`src/rtl/dcache_mshr_ctrl.sv`:
```
// dcache_mshr_ctrl: miss-status holding registers between the DCache miss path and memory.
// One entry per outstanding line miss; secondary misses to a live line merge into its entry
// when DCACHE_MSHR_MERGE_EN is defined, otherwise they stall until that entry frees.
// Line reads are issued round-robin over pending entries; tagged refills pass straight
// through to the cache array fill port.
//
// Ports:
//   clk_i, rst_ni                 clock, synchronous active-low reset
//   miss_*                        primary miss request (valid/ready), owning id, merged flag
//   mem_req_*                     line read request to memory (valid/ready, line, tag)
//   mem_rsp_*                     tagged refill from memory (valid/ready, tag, data)
//   fill_*                        line write into the cache array (valid/ready, line, data, id)
//   flush_i                       frees pending entries, marks issued entries to drop refills
module dcache_mshr_ctrl #(
  parameter int unsigned MSHR_SIZE  = 4,
  parameter int unsigned PLEN       = 32,
  parameter int unsigned LINE_WIDTH = 256,
  parameter int unsigned OFFSET_W   = $clog2(LINE_WIDTH / 8),
  parameter int unsigned ID_W       = $clog2(MSHR_SIZE)
) (
  input  logic                     clk_i,
  input  logic                     rst_ni,
  input  logic                     miss_valid_i,
  output logic                     miss_ready_o,
  input  logic [PLEN-OFFSET_W-1:0] miss_line_i,
  output logic [ID_W-1:0]          miss_id_o,
  output logic                     miss_merged_o,
  output logic                     mem_req_valid_o,
  input  logic                     mem_req_ready_i,
  output logic [PLEN-OFFSET_W-1:0] mem_req_line_o,
  output logic [ID_W-1:0]          mem_req_id_o,
  input  logic                     mem_rsp_valid_i,
  output logic                     mem_rsp_ready_o,
  input  logic [ID_W-1:0]          mem_rsp_id_i,
  input  logic [LINE_WIDTH-1:0]    mem_rsp_data_i,
  output logic                     fill_valid_o,
  input  logic                     fill_ready_i,
  output logic [PLEN-OFFSET_W-1:0] fill_line_o,
  output logic [LINE_WIDTH-1:0]    fill_data_o,
  output logic [ID_W-1:0]          fill_id_o,
  input  logic                     flush_i
);

  localparam int unsigned LineW = PLEN - OFFSET_W;

  typedef enum logic [1:0] {StFree, StPend, StWait} entry_st_e;

  entry_st_e              st_q   [MSHR_SIZE];
  entry_st_e              st_d   [MSHR_SIZE];
  logic [LineW-1:0]       line_q [MSHR_SIZE];
  logic [LineW-1:0]       line_d [MSHR_SIZE];
  logic [MSHR_SIZE-1:0]   drop_q, drop_d;
  logic [ID_W-1:0]        rr_q, rr_d;
  // Remembers a stalled grant so a newly pending entry cannot steal the request mid-stall.
  logic                   lock_q, lock_d;
  logic [ID_W-1:0]        lock_id_q, lock_id_d;

  logic            hit, free_any, can_accept, merged;
  logic [ID_W-1:0] hit_id, free_id, miss_id;
  logic            rr_any, hold;
  logic [ID_W-1:0] rr_gnt, cand, gnt_id;
  logic            rsp_wait, rsp_live, retire, miss_hs, req_hs;

  // Line lookup over live entries and lowest-index free entry.
  always_comb begin
    hit      = 1'b0;
    hit_id   = '0;
    free_any = 1'b0;
    free_id  = '0;
    for (int i = 0; i < MSHR_SIZE; i++) begin
      if (st_q[i] != StFree && line_q[i] == miss_line_i) begin
        hit    = 1'b1;
        hit_id = ID_W'(i);
      end
    end
    for (int i = int'(MSHR_SIZE) - 1; i >= 0; i--) begin
      if (st_q[i] == StFree) begin
        free_any = 1'b1;
        free_id  = ID_W'(i);
      end
    end
  end

  // Round-robin search starting at the pointer.
  always_comb begin
    rr_any = 1'b0;
    rr_gnt = '0;
    cand   = '0;
    for (int k = 0; k < MSHR_SIZE; k++) begin
      cand = ID_W'((int'(rr_q) + k) % int'(MSHR_SIZE));
      if (!rr_any && st_q[cand] == StPend) begin
        rr_any = 1'b1;
        rr_gnt = cand;
      end
    end
    hold   = lock_q && (st_q[lock_id_q] == StPend);
    gnt_id = hold ? lock_id_q : rr_gnt;
  end

  // Refill routing and miss acceptance.
  always_comb begin
    rsp_wait = (st_q[mem_rsp_id_i] == StWait);
    rsp_live = rsp_wait && !drop_q[mem_rsp_id_i];
    miss_id  = hit ? hit_id : free_id;
`ifdef DCACHE_MSHR_MERGE_EN
    // A merge into an entry retiring this cycle would be lost, so stall it one cycle.
    can_accept = hit ? !(retire && mem_rsp_id_i == hit_id) : free_any;
    merged     = hit;
`else
    can_accept = !hit && free_any;
    merged     = 1'b0;
`endif

    miss_ready_o    = rst_ni && miss_valid_i && !flush_i && can_accept;
    miss_id_o       = rst_ni ? miss_id : '0;
    miss_merged_o   = rst_ni && merged;
    mem_req_valid_o = rst_ni && rr_any;
    mem_req_line_o  = rst_ni ? line_q[gnt_id] : '0;
    mem_req_id_o    = rst_ni ? gnt_id : '0;
    // Dropped and stale refills are swallowed regardless of fill backpressure.
    mem_rsp_ready_o = rst_ni && (rsp_live ? fill_ready_i : 1'b1);
    fill_valid_o    = rst_ni && rsp_live && mem_rsp_valid_i;
    fill_line_o     = rst_ni ? line_q[mem_rsp_id_i] : '0;
    fill_data_o     = rst_ni ? mem_rsp_data_i : '0;
    fill_id_o       = rst_ni ? mem_rsp_id_i : '0;
  end

  assign retire  = mem_rsp_valid_i && mem_rsp_ready_o && rsp_wait;
  assign miss_hs = miss_valid_i && miss_ready_o;
  assign req_hs  = mem_req_valid_o && mem_req_ready_i;

  always_comb begin
    st_d      = st_q;
    line_d    = line_q;
    drop_d    = drop_q;
    rr_d      = rr_q;
    lock_d    = mem_req_valid_o && !mem_req_ready_i;
    lock_id_d = gnt_id;
    if (flush_i) begin
      for (int i = 0; i < MSHR_SIZE; i++) begin
        if (st_q[i] == StPend) st_d[i] = StFree;
        if (st_q[i] == StWait) drop_d[i] = 1'b1;
      end
    end
    // An entry issued in the flush cycle is already in flight, so it waits with drop set.
    if (req_hs) begin
      st_d[gnt_id]   = StWait;
      drop_d[gnt_id] = flush_i;
      rr_d           = ID_W'((int'(gnt_id) + 1) % int'(MSHR_SIZE));
    end
    if (retire) begin
      st_d[mem_rsp_id_i]   = StFree;
      drop_d[mem_rsp_id_i] = 1'b0;
    end
    if (miss_hs && !merged) begin
      st_d[free_id]   = StPend;
      line_d[free_id] = miss_line_i;
      drop_d[free_id] = 1'b0;
    end
  end

  always_ff @(posedge clk_i) begin
    if (!rst_ni) begin
      for (int i = 0; i < MSHR_SIZE; i++) begin
        st_q[i]   <= StFree;
        line_q[i] <= '0;
      end
      drop_q    <= '0;
      rr_q      <= '0;
      lock_q    <= 1'b0;
      lock_id_q <= '0;
    end else begin
      st_q      <= st_d;
      line_q    <= line_d;
      drop_q    <= drop_d;
      rr_q      <= rr_d;
      lock_q    <= lock_d;
      lock_id_q <= lock_id_d;
    end
  end

endmodule

```
`config.mk`:
```
export PLATFORM = asap7
export DESIGN_NAME = dcache_mshr_ctrl
export DESIGN_NICKNAME = d
export VERILOG_FILES = /design/src/rtl/dcache_mshr_ctrl.sv
export SDC_FILE = /design/constraint.sdc
export NUM_CORES = 1
export LEC_CHECK = 0
export BUFFER_PORTS_ARGS = -buffer_cell BUFx4_ASAP7_75t_R
export CORE_ASPECT_RATIO = 1.75
export CORE_MARGIN = 1
export CORE_UTILIZATION = 45
export CORNER = WC
export DETAILED_ROUTE_END_ITERATION = 12
export PLACE_DENSITY = 0.8
export REMOVE_ABC_BUFFERS = 1
export SYNTH_ARGS = -nofsm -noshare
export SYNTH_HDL_FRONTEND = slang
export SYNTH_SLANG_ARGS = --single-unit
```
`constraint.sdc`:
```
# times in ps, capacitances in fF
create_clock -name clk_i -period 620 [get_ports clk_i]
set_input_delay 62 -clock clk_i [delete_from_list [all_inputs] [get_ports clk_i]]
set_output_delay 62 -clock clk_i [all_outputs]
set_load 0.5 [all_outputs]
```
== Word-level counts from Yosys, hierarchy flattened ==
Cells that the tools add are included.

* Output and inout bits: 321
* Bits of input ports: 292
* Register bits after elaboration: 125

* Multiplexer cells: 90
* Reductions and logical operators: 43
* Magnitude comparators: 17
* Bitwise gates (word level): 20
* Add/sub/neg operators: 4
* Equality and inequality tests: 18

{| class="wikitable"
|+ Operators with widths
! cell !! number
|-
| 2-to-1 mux 256 bit || 1
|-
| 2-to-1 mux 27 bit || 7
|-
| binary-select mux 27 bit (select 2 bit) || 2
|-
| bitwise mux 108 bit || 1
|-
| == test 27 bit || 4
|-
| 2-to-1 mux 2 bit || 34
|-
| demux 27 bit (select 2 bit) || 1
|-
| 2-to-1 mux 8 bit || 4
|-
| logical AND 1 bit || 28
|-
| binary-select mux 2 bit (select 2 bit) || 6
|-
| greater-or-equal comparator 3 bit, second input constant || 8
|-
| NOT 2 -> 3 bit || 8
|-
| 2-to-1 mux 1 bit || 22
|-
| == test 2 x 1 -> 1 bit, second input constant || 9
|-
| bitwise AND 4 bit || 4
|-
| 2-to-1 mux 4 bit || 4
|-
| NOT 4 bit || 4
|-
| demux 2 bit (select 2 bit) || 3
|-
| == test 2 bit, second input constant || 5
|-
| less-than comparator 2 x 3 -> 1 bit, second input constant || 3
|-
| less-than comparator 3 x 1 -> 1 bit, second input constant || 3
|-
| bitwise AND 8 bit || 1
|-
| logical NOT 2 bit || 4
|-
| NOT 8 bit || 1
|-
| 9 further kinds || 25
|}

== Depth between registers and ports, before layout ==
Gate-level depths: netlist of run 1.

* Depth after elaboration: 28
* Gate-level depth with buffers: 13
* Gate-level depth less buffers: 8

== Least setup slack after synthesis of run 1 ==
OpenSTA, ideal clock, no wires.

* Kind: register to register
* From: reg line_q[14] in the netlist's numbering
* To: reg line_q[31] in the netlist's numbering
* Path buffers: 4
* Library setup time: 26.9 ps
* Arrival: 592.4 ps
* Stages on the path, launching flop included: 12
* Path slack: 0.8 ps
* Required time: 593.1 ps
* Path through: DFFHQNx1 > AO22x1 > OR5x1 > OR5x1 > OA33x2 > AND4x1 > BUFx6f > NAND3x2 > BUFx12f > BUFx2 > OA211x2 > BUFx6f

* Cells in the longest elaborated chain, start to end: 7

{| class="wikitable"
|+ RTL lines
! what !! line !! RTL
|-
| start, declared || 50 || <nowiki>logic [LineW-1:0] line_q [MSHR_SIZE];</nowiki>
|-
| start signal, assigned || 174 || <nowiki>line_q <= line_d;</nowiki>
|-
| == test 27 bit || 71 || <nowiki>if (st_q[i] != StFree && line_q[i] == miss_line_i) begin</nowiki>
|-
| logical AND 1 bit || 71 ||
|-
| 2-to-1 mux 1 bit || 71 ||
|-
| logical NOT 1 bit || 110 || <nowiki>can_accept = !hit && free_any;</nowiki>
|-
| logical AND 1 bit || 110 ||
|-
| logical AND 1 bit || 114 || <nowiki>miss_ready_o = rst_ni && miss_valid_i && !flush_i && can_accept;</nowiki>
|-
| logical AND 1 bit || 129 || <nowiki>assign miss_hs = miss_valid_i && miss_ready_o;</nowiki>
|}

Every way passes these cells.
A chain may end at the register's enable or synchronous reset.

== Worst setup path in the final report of run 1 ==
* From: reg st_q[1] in the netlist's numbering
* To: out mem_req_line_o[8]

* Cells in the longest elaborated chain, start to end: 20

{| class="wikitable"
|+ RTL lines
! what !! line !! RTL
|-
| start, declared || 48 || <nowiki>entry_st_e st_q [MSHR_SIZE];</nowiki>
|-
| start signal, assigned by index || 165 || <nowiki>st_q[i] <= StFree;</nowiki>
|-
| start signal, assigned || 173 || <nowiki>st_q <= st_d;</nowiki>
|-
| binary-select mux 2 bit (select 2 bit) || 91 || <nowiki>if (!rr_any && st_q[cand] == StPend) begin</nowiki>
|-
| 2-to-1 mux 2 bit (implied by the code) (2 in a row) || 91 ||
|-
| == test 2 x 1 -> 1 bit || 91 ||
|-
| 2-to-1 mux 1 bit || 91 ||
|-
| logical NOT 1 bit || 91 ||
|-
| logical AND 1 bit || 91 ||
|-
| 2-to-1 mux 1 bit || 91 ||
|-
| logical NOT 1 bit || 91 ||
|-
| [... 2 more ...] || n/a ||
|-
| logical NOT 1 bit || 91 ||
|-
| logical AND 1 bit || 91 ||
|-
| 2-to-1 mux 2 bit || 91 ||
|-
| 2-to-1 mux 2 bit * || 97 || <nowiki>gnt_id = hold ? lock_id_q : rr_gnt;</nowiki>
|-
| NOT 2 -> 3 bit (implied by the code) * || 118 || <nowiki>mem_req_line_o = rst_ni ? line_q[gnt_id] : '0;</nowiki>
|-
| binary-select mux 27 bit (select 2 bit) * || 118 ||
|-
| 2-to-1 mux 27 bit (implied by the code) * (2 in a row) || 118 ||
|-
| 2-to-1 mux 27 bit * || 118 ||
|-
| end, declared || 30 || <nowiki>output logic [PLEN-OFFSET_W-1:0] mem_req_line_o,</nowiki>
|}

Mark *: on every way between the ends. The rest lies on a longest branch, timed or not. The select of a mux whose other input is x is not followed.

==> summary.md, run 1 <==
| Metric | Value |
|---|---|
| Vias in the first global route | ~16,000 |
| Final Hold Vio Count | 0 |
| Avg Inst Size Synth | 0.113 um2 |
| CP arrival | 677 ps |
| Die Width | 16.8 um |
| Max rail drop VDD | roughly 1800 uV |
| Final worst setup slack | -119 ps |
| Sequential element share of the synthesized area | about a fifth |
| Core ar. | between 300 and 400 um2 |
| Pwr dens | 2890 mW/mm2 |
| Final Setup Violations | 148 |
| #FFs+latches synth | 125 |
| FP Rows | 95 |
| Largest net degree at the start of global routing | 128 |
| FFs w/ async S/R, synth | 0% |
| Failing checks | setup timing |
| Wire length per cell | 3.96 um |
| Die Area | ~470 um2 |
| Gr usage total | approximately 22% |
| RSZ-0062 raised after global routing | true |
| Nets | 2,407 |
| Hold crit path type | in -> reg |
| Final clock skew | 9.48 ps |
| Worst path cell trace | BUFx2 > BUFx2 > AO22x1 > OR3x1 > AND3x2 > AO21x2 > BUFx6f > OA211x2 > OA21x2 > BUFx4 |
| Post-DP HPWL | 7430 um |
| Drt drc | 0 |
| Max Slew Vio Count | 0 |
| Clock slew at reported path FFs | roughly 18 ps |
| Vias | 18,700 |
| Layout area overhead | 45.2% |
| Top_reg_cell synth | DFFHQNx1 |
| Final period util | 119% |
| Startpoint Class | flop |
| CTS tree | built |
| YS warnings | 1 |
| Worst path required time | around 560 ps |
| Fill count | 1,938 |
| Ratio of cells with drive above 1 in the final layout | between 70% and 80% |
| DR WL M4 | 2170 um |
| Fmax | 1350 MHz |
| WL M3 | approximately 4000 um |
| Clk sinks | 125 |
| M2 WL | about 2200 um |
| Clk buf depth | 2 |
| Final WL | 9170 um |
| Clock Latency Late Sink | 116 ps |
| Max Cap Viol | 0 |
| Leakage | roughly 4.3 uW |
| Outcome | finished with violations |
| Slew of the pin with the lowest slew margin | 249 ps |
| Total CTS buffers | 17 |
| Chip height | 27.8 um |
| RD Place Congestion | 0.761 |
| DRT Pass-1 Iters | 5 |
| 1st-iter DRT viols | between 500 and 600 |
| Port Buffers | 611 |
| Dpl ws | -19.1 ps |
| Crit path top cell by count | BUFx2 |
| CP endpoint kind | output port |
| Setup TNS | -6689 ps |
| Synth cell types | 32 |
| Starting density of the core | 45.4% |
| Syn Std Cell Area | approximately 170 um2 |
| Total Power | 722 uW |
| Num ports | 613 |
| Worst path top cell family by delay | compound AO/OA/AOI/OAI gates |
| Worst path bufs/invs | 4 |
| Vias per inst | a little over 8 |
| GRT Residual Overflow | 0 |
| N_diodes | 0 |
| First-pass GRT wire length | about 12,000 um |
| Clock period minus worst slack | 739 ps |
| Slew headroom | between 20 and 25% |
| CP max FO | 12 |
| Clock tree root driver cell | BUFx8 |
| CP peak stage delay | 97 ps |
| Mapped Cells | 1,519 |
| H-tree levels | 4 |
| Antenna viol nets, final | 0 |
| Setup CP Type | reg -> out |
| Worst path slowest cell | DFFHQNx1 |
==> logic make-up (layout without fill, tap and decap cells) <==
family | after synthesis | count (layout) | share of synthesized area [%]
other cells | 1 | 1 | 0.0255
simple gates | 534 | 534 | 27.9
buf+inv | 369 | 977 | 17.0
flops | 125 | 125 | 21.2
compound gates | 429 | 429 | 28.1
xor+xnor | 61 | 61 | 5.73
==> worst reg2reg max path, stage by stage (launching register included) <==
cell and delay (ps):
DFFHQNx1 97, BUFx3 42, BUFx6f 26, AO22x1 38
AO221x1 49, OR4x1 67, OA33x2 63, AND4x2 39
BUFx6f 30, BUFx6f 28, NAND3x2 39, BUFx6f 45
BUFx12f 34, NAND2x1 18, OA211x2 55
==> metrics by stage <==
stage	cell area [um2]	util (%)	instances	hold slack, ps
6_report	249	66.0	2317	18.7
5_1_grt	249	66.0	2317	16.2
4_1_cts	246	64.9	2300	15.4
3_5_place_dp	229	60.7	2229	112
3_3_place_gp	229	60.7	2229	109
2_1_floorplan	147	-	1262	64.9
==> flip-flops by register name, indices dropped and copies added, names as in the netlist <==
name / count
st_q: 8
drop_q: 4
rr_q: 2
line_q: 108
lock_id_q: 2
lock_q: 1
==> report_power, final <==
part / internal [uW] / total (uW) / switching (uW)
sequential: 194 / 196 / 2.54
clock: 225 / 320 / 94.5
combinational: 123 / 206 / 79.1
total: 542 / 722 / 176
==> cells in the final DEF (no fill, tap or decap), types with 8 or more instances in the layout <==
master    instances
BUFx12f          17
BUFx6f           61
AO21x1           69
AO221x1          14
AO22x1           17
NOR2x1           15
OA21x2           65
AND2x2          280
BUFx2           139
DFFHQNx1        125
AOI21x1          14
OA211x2         227
XNOR2x2          57
NAND2x2          22
NAND2x1         125
OR5x1            10
INVx1           109
BUFx4           586
OR3x1            44
BUFx16f          16
BUFx3            21
BUFx4f            8
OR4x1            19
OAI22x1          13
==> metal layers <==
metal	vias up	GRT usage, %	part of all wire [%]
M1	6246	-	-
M2	9558	37.9	24
M3	2375	42.9	44
M4	488	20.0	24
M5	50	8.66	7.4
M6	10	0.832	0.71
M7	-	0.337	0.24
==> repair_timing <==
action,CTS,global route
resized for setup,89,91
endpoints found under the hold margin,1,0
setup endpoints to repair,106,144
cloned,12,7
pin swaps,14,8
hold buffers,1,0
setup buffers,27,13
==> final timing paths <==
path,from,end,slack [ps],depth (start not counted)
max,st_q[1]$_SDFF_PN0_,mem_req_line_o[8],-119,10
min,miss_line_i[7],line_q[61]$_SDFFE_PN0P_,19,2
max reg2reg,st_q[1]$_SDFF_PN0_,line_q[24]$_SDFFE_PN0P_,-61,14
min reg2reg,drop_q[3]$_SDFF_PN0_,drop_q[3]$_SDFF_PN0_,115,2
==> cell usage after synthesis (6+ instances only) <==
master,count,area (um2)
AND2x2,281,24.6
OA211x2,227,26.5
BUFx3,70,6.12
DFFHQNx1,125,36.5
BUFx6f,43,6.27
OR5x1,10,1.17
AND3x1,7,0.612
OA21x2,65,6.63
OR4x1,19,1.94
OR3x1,44,3.85
NOR2x1,16,1.40
AO221x1,14,2.04
AO21x1,70,6.12
BUFx4f,8,0.933
AO22x1,18,2.36
BUFx2,130,9.48
INVx1,112,4.90
BUFx12f,6,1.57
AOI21x1,14,1.63
XNOR2x2,57,9.14
NAND2x1,147,12.9
OAI22x1,13,1.90
==> area by class of cell <==
class | instances | area (um2) | area share (%)
tap | 190 | 5.54 | 2.22
timing repair buffer | 834 | 86.5 | 34.7
tie | 1 | 0.0437 | 0.0175
sequential | 125 | 36.5 | 14.6
inverter | 112 | 4.94 | 1.98
multi-input combinational | 1024 | 108 | 43.1
clock buffer | 28 | 8.22 | 3.30
clock inverter | 3 | 0.248 | 0.0994
Note: power is estimated with default switching activity, not from simulation.
==> run 2, diff against run 1 <==
--- a/config.mk
+++ b/config.mk
@@ -8,10 +8,9 @@
 export BUFFER_PORTS_ARGS = -buffer_cell BUFx4_ASAP7_75t_R
 export CORE_ASPECT_RATIO = 1.75
 export CORE_MARGIN = 1
-export CORE_UTILIZATION = 45
+export CORE_UTILIZATION = 30
 export CORNER = WC
 export DETAILED_ROUTE_END_ITERATION = 12
-export PLACE_DENSITY = 0.8
 export REMOVE_ABC_BUFFERS = 1
 export SYNTH_ARGS = -nofsm -noshare
 export SYNTH_HDL_FRONTEND = slang
==> run 2 against run 1 <==
Effect of this change: the run still ends with setup timing unresolved; die area is 45% higher; cell count up 1.8%; power decreased by 4.6%; worst hold slack got worse by 1.7 ps; fmax is 1.3% higher; worst setup slack improved by 9.6 ps; routed wire length increased by 7.6%; critical path type unchanged; highest routed layer is now M5.
==> summary.md, run 2 (synthesis results as in run 1) <==
| Metric | Value |
|---|---|
| Outcome | finished with violations (unchanged) |
| Failing checks | setup timing (unchanged) |
| CP endpoint kind | output port (unchanged) |
| N_diodes | 0 (unchanged) |
| Clock period minus worst slack | 730 ps (was 739 ps) |
| Largest Register | line_q (unchanged) |
| RD Place Congestion | 0.663 (was 0.761) |
| CP peak stage delay | 86 ps (was 97 ps) |
| Vias | 18,300 (was 18,700) |
| Fill count | 2,934 (was 1,938) |
| Clock slew at reported path FFs | 18 ps (about the same) |
| Worst path cell trace | BUFx3 > OA211x2 > AO32x1 > OA211x2 > NOR2x2 > BUFx6f > BUFx12f > NAND2x1 > OA211x2 > OA21x2 > BUFx4 (was BUFx2 > BUFx2 > AO22x1 > OR3x1 > AND3x2 > AO21x2 > BUFx6f > OA211x2 > OA21x2 > BUFx4) |
| CP max FO | 8 (was 12) |
| Slew of the pin with the lowest slew margin | 244 ps (was 249 ps) |
| Gr usage total | 16.7% (was 22.3%) |
| Dpl cell area | 230 um2 (was 229 um2) |
| Dpl ws | -22.5 ps (was -19.1 ps) |
| Final clock skew | 12.7 ps (was 9.48 ps) |
| Leakage | 4.40 uW (was 4.28 uW) |
| Chip height | 33.7 um (was 27.8 um) |
| Core ar. | 565 um2 (was 378 um2) |
| H-tree levels | 4 (unchanged) |
| Total CTS buffers | 17 (unchanged) |
| Port Buffers | 611 (unchanged) |
| Max reg flops | 108 (unchanged) |
| Clk sinks | 125 (unchanged) |
| Final WL | 9870 um (was 9170 um) |
| Slew headroom | 23.8% (was 22.2%) |
| Post-Route Hold Slack | 17.1 ps (was 18.7 ps) |
| WL M3 | 4780 um (was 4030 um) |
| Largest net degree at the start of global routing | 109 (was 128) |
| CP arrival | 668 ps (was 677 ps) |
| Die Area | 676 um2 (was 467 um2) |
| Max Cap Viol | 0 (unchanged) |
| Num ports | 613 (unchanged) |
| Starting density of the core | 30.4% (was 45.4%) |
| Pwr dens | 2720 mW/mm2 (was 2890 mW/mm2) |
| RSZ-0062 raised after global routing | true (unchanged) |
| Post-route cell area | 253 um2 (was 249 um2) |
| Commonest non-fill, non-tap cell in the layout | BUFx4 (unchanged) |
| Final worst setup slack | -110 ps (was -119 ps) |
| Vias per inst | 7.74 (was 8.08) |
| Post-DP HPWL | 8080 um (was 7430 um) |
| Max rail drop VDD | 1750 uV (was 1830 uV) |
| DR WL M4 | 1560 um (was 2170 um) |
| Antenna viol nets, final | 0 (unchanged) |
| First-pass GRT wire length | 12,800 um (was 11,900 um) |
| Vias in the first global route | 15,800 (was 16,500) |
| Nets | 2,408 (was 2,407) |
| Worst path top cell family by delay | compound AO/OA/AOI/OAI gates (unchanged) |
| Clock Latency Late Sink | 118 ps (was 116 ps) |
| FP Rows | 116 (was 95) |
| Clk buf depth | 2 (unchanged) |
| 1st-iter DRT viols | 422 (was 573) |
| Startpoint Class | flop (unchanged) |
| GRT Residual Overflow | 0 (unchanged) |
| Hold depth | 2 (unchanged) |
| Final Setup Violations | 138 (was 148) |
| Clock tree root driver cell | BUFx8 (unchanged) |
| CP Depth | 11 (was 10) |
| Wire length per cell | 4.18 um (was 3.96 um) |
| Die Width | 20.1 um (was 16.8 um) |
| Worst path slowest cell | DFFHQNx1 (unchanged) |
| CTS tree | built (unchanged) |
| Final period util | 118% (was 119%) |
| Most frequent cells in the layout | BUFx4, AND2x2, OA211x2 (unchanged) |
| Setup CP Type | reg -> out (unchanged) |
| Hold crit path type | in -> reg (unchanged) |
| DRT Pass-1 Iters | 4 (was 5) |
| Worst path required time | 558 ps (about the same) |
| M2 WL | 2940 um (was 2200 um) |
| Crit path top cell by count | OA211x2 (was BUFx2) |
| Fmax | 1370 MHz (was 1350 MHz) |
| Drt drc | 0 (unchanged) |
| Worst R2R Path Depth | 14 (unchanged) |
| Ratio of cells with drive above 1 in the final layout | 73.3% (was 72.0%) |
| Worst path bufs/invs | 4 (unchanged) |
| Max Slew Vio Count | 0 (unchanged) |
| Biggest regs | line_q (108), st_q (8), drop_q (4) (unchanged) |
| Final Hold Vio Count | 0 (unchanged) |
| Layout area overhead | 47.4% (was 45.2%) |
## run 2: cell types whose count changed in the layout (fill, tap and decap cells not counted), moves of 2 or more
cell,previous run,this run
NAND2x1,125,95
NAND2x2,22,52
BUFx12f,17,28
BUFx3,21,30
BUFx2,139,132
BUFx4,586,582
BUFx6f,61,57
BUFx24,4,1
INVx2,3,1
## run 2: path summary, 6_finish.rpt
check	startpoint	to	slack, ps
worst min register to register	drop_q[0]$_SDFF_PN0_	drop_q[0]$_SDFF_PN0_	109
worst min-delay path	miss_line_i[6]	line_q[33]$_SDFFE_PN0P_	17
worst max-delay path	st_q[7]$_SDFF_PN0_	mem_req_line_o[22]	-110
worst max register to register	st_q[7]$_SDFF_PN0_	line_q[34]$_SDFFE_PN0P_	-32
## run 2: worst reg2reg max path, stage by stage (launching register included)
cell	delay [ps]
DFFHQNx1	86
BUFx3	38
BUFx6f	26
AO22x2	42
AO221x1	47
OR5x1	73
OR4x1	60
AND4x2	37
BUFx6f	35
NAND3x2	32
BUFx6f	33
BUFx12f	25
BUFx12f	33
NAND2x1	15
OA211x2	53
## run 2: layout make-up
class / count / area [um2] / share of cell area (%)
repair buffers: 835 / 88.3 / 34.9
tie cells: 1 / 0.0437 / 0.0173
flip-flops and latches: 125 / 36.5 / 14.4
well taps: 232 / 6.77 / 2.67
multi-input cells: 1024 / 109 / 43.2
clock inverters: 1 / 0.102 / 0.0403
inverters: 112 / 4.94 / 1.95
clock buffers: 29 / 7.33 / 2.90
## run 2: per-stage QoR
step	TNS (ps)	power [uW]	std cells	util [%]
detailed placement	-1714	400	2272	40.8
global placement	-1341	400	2272	40.8
global route	-6616	700	2359	44.8
CTS	-4150	682	2340	43.5
floorplan	-43332	267	1262	-
finish	-5084	689	2359	44.8
## run 2: repair_timing
| action | 4_1_cts | 5_1_grt |
|---|---|---|
| setup endpoints to repair | 131 | 144 |
| pin swaps | 32 | 39 |
| setup buffers | 26 | 13 |
| gates cloned | 11 | 9 |
| hold buffers | 1 | 0 |
| gates resized for setup | 118 | 124 |
| hold endpoints to repair | 1 | 0 |
## run 2: report_power, final
part           switching (uW)  internal (uW)
logic                    79.0            124
registers                2.72            194
clock network            90.8            195
## run 2: per-layer routing
layer | vias to the layer above | track usage, % | part of all wire, %
M4 | 309 | 9.18 | 16
M3 | 1928 | 34.8 | 48
M5 | 0 | 6.24 | 6.0
M6 | 0 | 0 | 0
M2 | 9765 | 31.5 | 30
M1 | 6249 | - | -
M7 | - | 0 | 0
==> run 3, diff against run 2 <==
--- a/config.mk
+++ b/config.mk
@@ -5,7 +5,9 @@
 export SDC_FILE = /design/constraint.sdc
 export NUM_CORES = 1
 export LEC_CHECK = 0
+export ABC_AREA = 1
 export BUFFER_PORTS_ARGS = -buffer_cell BUFx4_ASAP7_75t_R
+export CAP_MARGIN = 20
 export CORE_ASPECT_RATIO = 1.75
 export CORE_MARGIN = 1
 export CORE_UTILIZATION = 30
==> run 3 against run 2 <==
Effect of this change: the run still ends with setup timing unresolved; critical path depth rose by 2; combinational power increased by 56%; synthesized area increased by 7.7%; final area is 6.9% higher; routed wire length decreased by 8.7%.
==> summary.md, run 3 <==
| Metric | Value |
|---|---|
| Chip height | 34.9 um (was 33.7 um) |
| Vias per inst | 7.01 (was 7.74) |
| Die Area | 724 um2 (was 676 um2) |
| Vias | 17,700 (was 18,300) |
| Final WL | 9000 um (was 9870 um) |
| DR WL M4 | 993 um (was 1560 um) |
| Outcome | finished with violations (unchanged) |
| Sequential element share of the synthesized area | 19.7% (was 21.2%) |
| Wire length per cell | 3.56 um (was 4.18 um) |
| Final Setup Violations | 118 (was 138) |
| Total CTS buffers | 17 (unchanged) |
| Core ar. | 612 um2 (was 565 um2) |
| Post-synthesis cell type with the largest combined area | DFFHQNx1 (unchanged) |
| Avg Inst Size Synth | 0.113 um2 (about the same) |
| Largest Register | line_q (unchanged) |
| Fmax | 1310 MHz (was 1370 MHz) |
| Nets | 2,570 (was 2,408) |
| Clock Latency Late Sink | 116 ps (was 118 ps) |
| Die Width | 20.8 um (was 20.1 um) |
| Reg2reg setup slack | -25 ps (was -32 ps) |
| Final Util | 44.2% (was 44.8%) |
| Post-Route Hold Slack | 5.94 ps (was 17.1 ps) |
| Clock period minus worst slack | 763 ps (was 730 ps) |
| Clock slew at reported path FFs | 19 ps (was 18 ps) |
| Setup CP Type | reg -> out (unchanged) |
| WL M3 | 4750 um (was 4780 um) |
| Max rail drop VDD | 1440 uV (was 1750 uV) |
| Vias in the first global route | 16,500 (was 15,800) |
| Reg-to-Reg Start | st_q[7]$_SDFF_PN0_ (unchanged) |
| Slew of the pin with the lowest slew margin | 260 ps (was 244 ps) |
| Commonest non-fill, non-tap cell in the layout | BUFx4 (unchanged) |
| Top_reg_cell synth | DFFHQNx1 (unchanged) |
| Most frequent cells in the layout | BUFx4, AND2x2, NOR2x1 (was BUFx4, AND2x2, OA211x2) |
| Worst path cell trace | BUFx3 > AO21x1 > NAND2x1 > NAND2x1 > NOR2x1 > NOR2x1 > OAI21x1 > OAI21x1 > NOR2x2 > BUFx12f > AOI22x1 > AOI21x1 > BUFx4 (was BUFx3 > OA211x2 > AO32x1 > OA211x2 > NOR2x2 > BUFx6f > BUFx12f > NAND2x1 > OA211x2 > OA21x2 > BUFx4) |
| Final worst setup slack | -143 ps (was -110 ps) |
| Final Hold Vio Count | 0 (unchanged) |
| CP max FO | 14 (was 8) |
| Clock tree root driver cell | BUFx8 (unchanged) |
| Layout area overhead | 46.3% (was 47.4%) |
| Synth cell types | 34 (was 32) |
| H-tree levels | 4 (unchanged) |
| Dpl cell area | 249 um2 (was 230 um2) |
| RD Place Congestion | 0.644 (was 0.663) |
| Setup TNS | -4444 ps (was -5084 ps) |
| Antenna viol nets, final | 0 (unchanged) |
| Leakage | 4.20 uW (was 4.40 uW) |
| Largest net degree at the start of global routing | 97 (was 109) |
| Worst path required time | 558 ps (about the same) |
| Hold crit path type | in -> reg (unchanged) |
| Synth area leaders | DFFHQNx1, AND2x2, NOR2x1 (was DFFHQNx1, OA211x2, AND2x2) |
| FP Rows | 121 (was 116) |
| Biggest regs | line_q (108), st_q (8), drop_q (4) (unchanged) |
| Post-route cell area | 271 um2 (was 253 um2) |
| Worst Setup SP | rr_q[0]$_SDFFE_PN0P_ (was st_q[7]$_SDFF_PN0_) |
| DRT Pass-1 Iters | 4 (unchanged) |
| M2 WL | 2300 um (was 2940 um) |
| Worst Setup EP | mem_req_line_o[11] (was mem_req_line_o[22]) |
| Final period util | 123% (was 118%) |
| Worst path slowest cell | DFFHQNx1 (unchanged) |
| Fill count | 3,190 (was 2,934) |
| Final clock skew | 10.3 ps (was 12.7 ps) |
| CP arrival | 701 ps (was 668 ps) |
| #FFs+latches synth | 125 (unchanged) |
| Num ports | 613 (unchanged) |
| FFs w/ async S/R, synth | 0% (unchanged) |
| Max Slew Vio Count | 0 (unchanged) |
| Top cell type's share of synthesized area | 19.7% (was 21.2%) |
| RSZ-0062 raised after global routing | true (unchanged) |
| Syn Std Cell Area | 185 um2 (was 172 um2) |
| CP peak stage delay | 108 ps (was 86 ps) |
| Most frequent cells after synthesis | AND2x2, NOR2x1, INVx1 (was AND2x2, OA211x2, NAND2x1) |
| Max Cap Viol | 0 (unchanged) |
| Ratio of cells with drive above 1 in the final layout | 53.7% (was 73.3%) |
| Most common cell in the netlist | AND2x2 (unchanged) |
| Drt drc | 0 (unchanged) |
| Slew headroom | 18.7% (was 23.8%) |
| CP endpoint kind | output port (unchanged) |
| Worst R2R Path Depth | 19 (was 14) |
| Post-DP HPWL | 7480 um (was 8080 um) |
| Mapped Cells | 1,644 (was 1,519) |
| Startpoint Class | flop (unchanged) |
| First-pass GRT wire length | 11,800 um (was 12,800 um) |
| GRT Residual Overflow | 0 (unchanged) |
| Failing checks | setup timing (unchanged) |
| CTS tree | built (unchanged) |
| YS warnings | 1 (unchanged) |
| Max reg flops | 108 (unchanged) |
| 1st-iter DRT viols | 252 (was 422) |
| Starting density of the core | 30.2% (was 30.4%) |
| N_diodes | 0 (unchanged) |
| Clk sinks | 125 (unchanged) |
| Pwr dens | 3000 mW/mm2 (was 2720 mW/mm2) |
| Port Buffers | 611 (unchanged) |
| Clk buf depth | 2 (unchanged) |
| Gr usage total | 14.1% (was 16.7%) |
| Worst r2r dst | line_q[8]$_SDFFE_PN0P_ (was line_q[34]$_SDFFE_PN0P_) |
run 3: cell types whose count changed in the layout (fill, tap and decap cells not counted), moves of 36 or more:
| cell | delta |
|---|---|
| NAND2x2 | -45 |
| NAND3x1 | +58 |
| NOR2x1 | +184 |
| OA211x2 | -226 |
| AO21x1 | -50 |
| AOI22x1 | +67 |
| AND2x2 | +43 |
| OAI21x1 | +142 |
| BUFx2 | -76 |
| AO22x1 | +41 |
| AOI21x1 | +97 |
| XNOR2x2 | -36 |
| OR3x1 | -41 |
run 3: worst min path at each step:
stage	from	endpoint	slack, ps	cells after the start
2_1_floorplan	rst_ni	line_q[100]$_SDFFE_PN0P_	63	2
6_report	flush_i	drop_q[1]$_SDFF_PN0_	6	3
3_5_place_dp	line_q[91]$_SDFFE_PN0P_	line_q[91]$_SDFFE_PN0P_	107	2
5_1_grt	flush_i	drop_q[1]$_SDFF_PN0_	4	3
4_1_cts	flush_i	drop_q[1]$_SDFF_PN0_	3	3
3_3_place_gp	line_q[91]$_SDFFE_PN0P_	line_q[91]$_SDFFE_PN0P_	106	2
run 3: report_power, final:
part	switching [uW]	total (uW)	internal (uW)	leakage (uW)
Sequential	6.07	204	198	0.318
Combinational	151	322	167	3.73
Clock	89.5	286	196	0.159
run 3: cell families after synthesis:
family,after synthesis,share of synthesized area (%)
flops,125,19.7
simple gates,752,38.4
xor+xnor,26,2.25
compound gates,450,29.6
other cells,1,0.0236
buf+inv,290,10.1
run 3: per-stage QoR:
stage	setup slack, ps	power, uW	instances
6_report	-143	812	2532
5_1_grt	-160	829	2532
4_1_cts	-130	793	2495
3_5_place_dp	-22.3	490	2427
3_3_place_gp	-12.2	488	2427
2_1_floorplan	-625	341	1508
run 3: routing by layer:
| layer | part of all wire, % | track usage, % |
|---|---|---|
| M3 | 53 | 32.4 |
| M6 | 0.38 | 0.532 |
| M5 | 10 | 8.75 |
| M7 | 0 | 0 |
| M2 | 26 | 20.7 |
| M4 | 11 | 6.39 |
run 3: timing repair:
| action | in CTS | in global routing |
|---|---|---|
| hold buffers | 1 | 0 |
| gates resized for setup | 70 | 132 |
| hold endpoints to repair | 1 | 0 |
| endpoints found under the setup margin | 32 | 127 |
| setup buffers | 36 | 29 |
| gates cloned | 1 | 11 |
| pin swaps | 26 | 32 |
run 3: area by class of cell:
class	count	area, um2	area share, %
sequential	125	36.5	13.5
multi-input combinational	1228	132	48.9
inverter	154	7.01	2.59
tap	242	7.06	2.61
clock inverter	1	0.0729	0.0269
timing repair buffer	751	80.1	29.6
tie	1	0.0437	0.0162
clock buffer	30	7.45	2.75
run 3: critical path: cells and delay by family, from the launching register on:
| kind | cells | cell delay (ps) |
|---|---|---|
| simple gates | 5 | 170 |
| compound gates | 5 | 158 |
| buf+inv | 3 | 138 |
| flops | 1 | 108 |
